[config.mk]
export PLATFORM = asap7
export DESIGN_NAME = alu_muldiv_sequencer
export DESIGN_NICKNAME = d
export VERILOG_FILES = /design/src/rtl/alu_muldiv_sequencer.sv
export SDC_FILE = /design/constraint.sdc
export NUM_CORES = 1
export LEC_CHECK = 0
export BUFFER_PORTS_ARGS = -buffer_cell BUFx2_ASAP7_75t_R
export CORE_AREA = 0.8 0.8 22.5 22.7
export CORNER = WC
export DETAILED_ROUTE_END_ITERATION = 12
export DIE_AREA = 0 0 23.3 23.5
export PLACE_DENSITY = 0.64
export SLEW_MARGIN = 5
export SYNTH_ARGS = -nofsm -noshare
export SYNTH_HDL_FRONTEND = slang
export SYNTH_SLANG_ARGS = --single-unit
[constraint.sdc]
# times in ps, capacitances in fF
create_clock -name clk_i -period 485 [get_ports clk_i]
set_input_delay 72.75 -clock clk_i [delete_from_list [all_inputs] [get_ports clk_i]]
set_output_delay 72.75 -clock clk_i [all_outputs]
set_load 2 [all_outputs]
[src/rtl/alu_muldiv_sequencer.sv]
// Multicycle unsigned shift-add multiply / restoring divide that borrows an external
// ripple ALU as its only adder: one ALU op and one result bit per RUN cycle.
module alu_muldiv_sequencer #(
  parameter int          N      = 32,
  parameter logic [3:0]  OP_ADD = 4'b0010,
  parameter int          CW     = 6
) (
  input  logic         clk_i,
  input  logic         rst_i,
  input  logic         start_i,
  input  logic         op_i,
  input  logic [N-1:0] a_i,
  input  logic [N-1:0] b_i,
  output logic         busy_o,
  output logic         done_o,
  output logic [N-1:0] hi_o,
  output logic [N-1:0] lo_o,
  output logic         div0_o,
  output logic [N-1:0] alu_a_o,
  output logic [N-1:0] alu_b_o,
  output logic         alu_c_o,
  output logic         alu_invert_o,
  output logic         alu_less_o,
  output logic [3:0]   alu_operacion_o,
  input  logic [N-1:0] alu_resultado_i,
  input  logic         alu_c_i
);

  typedef enum logic [1:0] {IDLE, RUN, DONE} state_t;

  state_t         state, state_nx;
  logic [N-1:0]   h, l, m, dvs, hi_q, lo_q;
  logic           mode, div0, div0_q;
  logic [CW-1:0]  cnt;
  logic [N-1:0]   s;
  logic           q;

  // Divide step: shifted partial remainder, and quotient bit (an overflowed H bit
  // means the shifted value already exceeds any N-bit divisor).
  assign s = {h[N-2:0], l[N-1]};
  assign q = h[N-1] | alu_c_i;

  always_comb begin
    state_nx     = state;
    alu_a_o      = '0;
    alu_b_o      = '0;
    alu_c_o      = 1'b0;
    alu_invert_o = 1'b0;
    case (state)
      IDLE: if (start_i) state_nx = RUN;
      RUN: begin
        if (mode) begin
          alu_a_o      = s;
          alu_b_o      = dvs;
          alu_c_o      = 1'b1;
          alu_invert_o = 1'b1;
        end else begin
          alu_a_o = h;
          alu_b_o = m;
        end
        if (cnt == CW'(N-1)) state_nx = DONE;
      end
      DONE:    state_nx = IDLE;
      default: state_nx = IDLE;
    endcase
  end

  assign alu_less_o      = 1'b0;
  assign alu_operacion_o = OP_ADD;
  assign busy_o          = (state == RUN);
  assign done_o          = (state == DONE);
  // Results are visible combinationally in DONE, then held from the shadow copies.
  assign hi_o            = done_o ? h    : hi_q;
  assign lo_o            = done_o ? l    : lo_q;
  assign div0_o          = done_o ? div0 : div0_q;

  always_ff @(posedge clk_i) begin
    if (rst_i) begin
      state  <= IDLE;
      h      <= '0;
      l      <= '0;
      m      <= '0;
      dvs    <= '0;
      hi_q   <= '0;
      lo_q   <= '0;
      mode   <= 1'b0;
      div0   <= 1'b0;
      div0_q <= 1'b0;
      cnt    <= '0;
    end else begin
      state <= state_nx;
      case (state)
        IDLE: if (start_i) begin
          dvs    <= b_i;
          mode   <= op_i;
          h      <= '0;
          l      <= op_i ? a_i : b_i;
          if (!op_i) m <= a_i;
          cnt    <= '0;
          div0   <= op_i && (b_i == '0);
          div0_q <= 1'b0;
        end
        RUN: begin
          cnt <= cnt + CW'(1);
          if (mode) begin
            h <= q ? alu_resultado_i : s;
            l <= {l[N-2:0], q};
          end else if (l[0]) begin
            h <= {alu_c_i, alu_resultado_i[N-1:1]};
            l <= {alu_resultado_i[0], l[N-1:1]};
          end else begin
            h <= {1'b0, h[N-1:1]};
            l <= {h[0], l[N-1:1]};
          end
        end
        DONE: begin
          hi_q   <= h;
          lo_q   <= l;
          div0_q <= div0;
        end
        default: ;
      endcase
    end
  end

endmodule

==> flow_metrics.tcl <==
set metrics [dict create \
    dieHeight_um 23.5 \
    p_int_mw 0.713 \
    design.core.area_um2 474 \
    seqPwrFrac_pct 44.7 \
    rsz0062_at_grt "yes" \
    slew-limit-headroom_pct 22.6 \
    pwr-share-clk_pct 32.9 \
    cts_root_buffer "BUFx8" \
    wl_mm 4.64 \
    ys_ff_latch 203 \
    post-place-cells 1654 \
    maxCapViolations 0 \
    setup_ws_ps -35.5 \
    critPathArrivalTime_ps 448 \
    drt_iter0_drc 346 \
    ant_nets 0 \
    netlist_area_um2 181 \
    vias_per_cell 7.79 \
    drc 0 \
    finalHoldViolCount 0 \
    setup_violations 131 \
    hold_ws_ps 6.97 \
    synth-seq-area-share_pct 32.7 \
    clock_skew_ps 10.0 \
    power_leakage_nw 3340 \
    wl_per_cell_um 2.65 \
    tritoncts "done" \
    hold_class "primary input to flop" \
    tightest_slew_ps 248 \
    startpoint_type "flop" \
    status "finished, violations left" \
    grt_pass1_wl_mm 6.92 \
    period_share_pct 107 \
    area_growth_pct 14.7 \
    violations "negative setup slack" \
    gp_congestion 0.528 \
    slew_violations 0 \
    dr.pass1.iters 3 \
    cts_num_sinks 203 \
    crit_buf_inv 3 \
    power.net_switching_mw 0.268 \
    critPathMaxFanout 58 \
    layout.nets 1684 \
    insertedDiodeCount 0 \
    yosys_warnings 1 \
    num_vias 13700 \
    final_cells 1753 \
    peakVddDrop_mv 3.98 \
    worstPathRequired_ps 412 \
    rows 81 \
    finalCriticalPeriod_ps 520 \
    cts_made_buffers 14 \
    io_pins 239 \
    switching_share_pct 27.2 \
    initial_utilization_pct 38.2 \
    critPathTopFamily "flip-flops" \
    grt_overflow 0 \
    pre_cts_ws_ps 46.3 \
    path_class "flop to output port" \
    track_usage_pct 9.75 \
    drive_above_1_share_pct 49.8 \
    ys_types 33 \
    grt_pass1_vias 12400 \
    die-width_um 23.3 \
    clock_latency_ps 117 \
    grt_max_degree 96 \
    htreeDepth 1 \
    combPwrFrac_pct 22.4 \
    dieArea_um2 548 \
    max_freq_mhz 1920 \
    synth.avg_cell_area_um2 0.119 \
    portBuffers 233 \
    end_kind "output port" \
    dpl.hpwl_mm 3.06 \
    cpMaxStageDelayCell "DFFHQNx3" \
    worstPathCellList "BUFx6f -> BUFx12f -> AND3x1 -> AOI21x1 -> BUFx3" \
    clock_path_buffers 3 \
    syn_inst 1521 \
    cpPeakStageDelay_ps 123 \
    path_clk_slew_ps 23 \
    power.density_nw_per_um2 4740 \
]
## cell usage after synthesis
| cell | n | area [um^2] |
|---|---|---|
| AO32x1 | 32 | 3.73 |
| OA211x2 | 139 | 16.2 |
| DFFHQNx1 | 203 | 59.2 |
| NAND2x1 | 139 | 12.2 |
| BUFx3 | 16 | 1.40 |
| NOR2x1 | 3 | 0.262 |
| OR2x2 | 1 | 0.0875 |
| INVx2 | 1 | 0.0583 |
| OAI22x1 | 1 | 0.146 |
| AOI21x1 | 101 | 11.8 |
| AOI221x1 | 22 | 4.49 |
| INVx1 | 76 | 3.32 |
| BUFx12f | 2 | 0.525 |
| BUFx6f | 4 | 0.583 |
| TIEHIx1 | 1 | 0.0437 |
| INVx3 | 2 | 0.146 |
| OR4x1 | 42 | 4.29 |
| TIELOx1 | 1 | 0.0437 |
| OR3x1 | 67 | 5.86 |
| OR5x1 | 4 | 0.467 |
| AO22x1 | 1 | 0.131 |
| AND4x1 | 2 | 0.204 |
| AO221x1 | 1 | 0.146 |
| OA31x2 | 2 | 0.437 |
| AO21x1 | 13 | 1.14 |
| BUFx2 | 287 | 20.9 |
| OA21x2 | 83 | 8.47 |
| NAND3x2 | 1 | 0.292 |
| NAND2x2 | 1 | 0.146 |
| OAI21x1 | 6 | 0.700 |
| AND3x1 | 102 | 8.92 |
| AND2x4 | 1 | 0.146 |
| AND2x2 | 164 | 14.3 |
## power by group through the flow
stage,sequential (mW),combinational (mW),clock (mW)
finish,0.440,0.221,0.324
global route,0.441,0.231,0.340
global placement,0.452,0.189,0
detailed placement,0.452,0.190,0
CTS,0.440,0.212,0.329
floorplan,0.447,0.174,0
## final timing paths
path,from,endpoint,depth (start not counted),slack (ps)
max,state[0],hi_o[10],5,-35
min,a_i[19],m[19],2,7
max reg2reg,state[1],m[22],7,19
min reg2reg,l[15],l[15],1,101
## kinds of logic after synthesis
| family | share of synthesized area (%) |
|---|---|
| AND/OR/NAND/NOR | 26.1 |
| AO/OA/AOI/OAI | 26.2 |
| buffers and inverters | 14.9 |
| other | 0.0484 |
| flip-flops | 32.7 |
## state kept, by name, summed over array words and instances (netlist names)
name    cells
div0_q      1
div0        1
hi_q       32
l          32
lo_q       32
m          32
h          32
cnt         6
mode        1
state       2
dvs        32
## metrics by stage
| step | setup TNS, ps | power, mW | instance area (um^2) | utilization [%] |
|---|---|---|---|---|
| final | -3469 | 0.984 | 207 | 43.8 |
| after global routing | -5636 | 1.01 | 207 | 43.8 |
| after CTS | -3690 | 0.980 | 202 | 42.7 |
| after detailed placement | 0 | 0.642 | 184 | 38.9 |
| after global placement | 0 | 0.641 | 184 | 38.9 |
| after floorplan | 0 | 0.621 | 181 | - |
## layout by cell type, fill, tap and decap left out, types with 4 or more instances in the layout
master / count
BUFx8: 5
INVx2: 6
BUFx12f: 27
AO21x1: 13
AND3x1: 101
OR4x1: 42
TIELOx1: 4
INVx1: 68
BUFx10: 4
OAI21x1: 6
AOI21x1: 101
OA211x2: 139
NAND2x2: 10
NAND2x1: 130
BUFx6f: 75
BUFx16f: 13
OA21x2: 83
AOI221x1: 22
AO32x1: 32
BUFx2: 158
INVx4: 4
BUFx3: 78
AND2x2: 164
OR3x1: 67
DFFHQNx1: 199
OR5x1: 4
BUFx4: 7
## what timing repair did
action	CTS	global route
setup buffers	32	18
hold buffers	0	3
hold endpoints to repair	0	3
resized for setup	238	80
endpoints found under the setup margin	132	133
pin swaps	3	20
gates cloned	17	6
## layout make-up
cell class                      instances  area, um^2
Clock buffer                           24        5.51
Tap cell                              162        4.72
Inverter                               79        3.89
Multi-Input combinational cell        928        95.2
Fill cell                            2231         266
Timing Repair Buffer                  348        38.0
Timing Repair inverter                  4       0.583
Sequential cell                       203        59.3
Tie cell                                5       0.219
## metal layers
metal	up-vias	global-route usage, %	wire, um
M5	0	1.62	108
M7	-	0	0
M6	0	0	0
M3	828	19.2	2200
M4	133	3.00	449
M1	5221	-	-
M2	7473	23.8	1890
(Power assumes the default switching activity.)
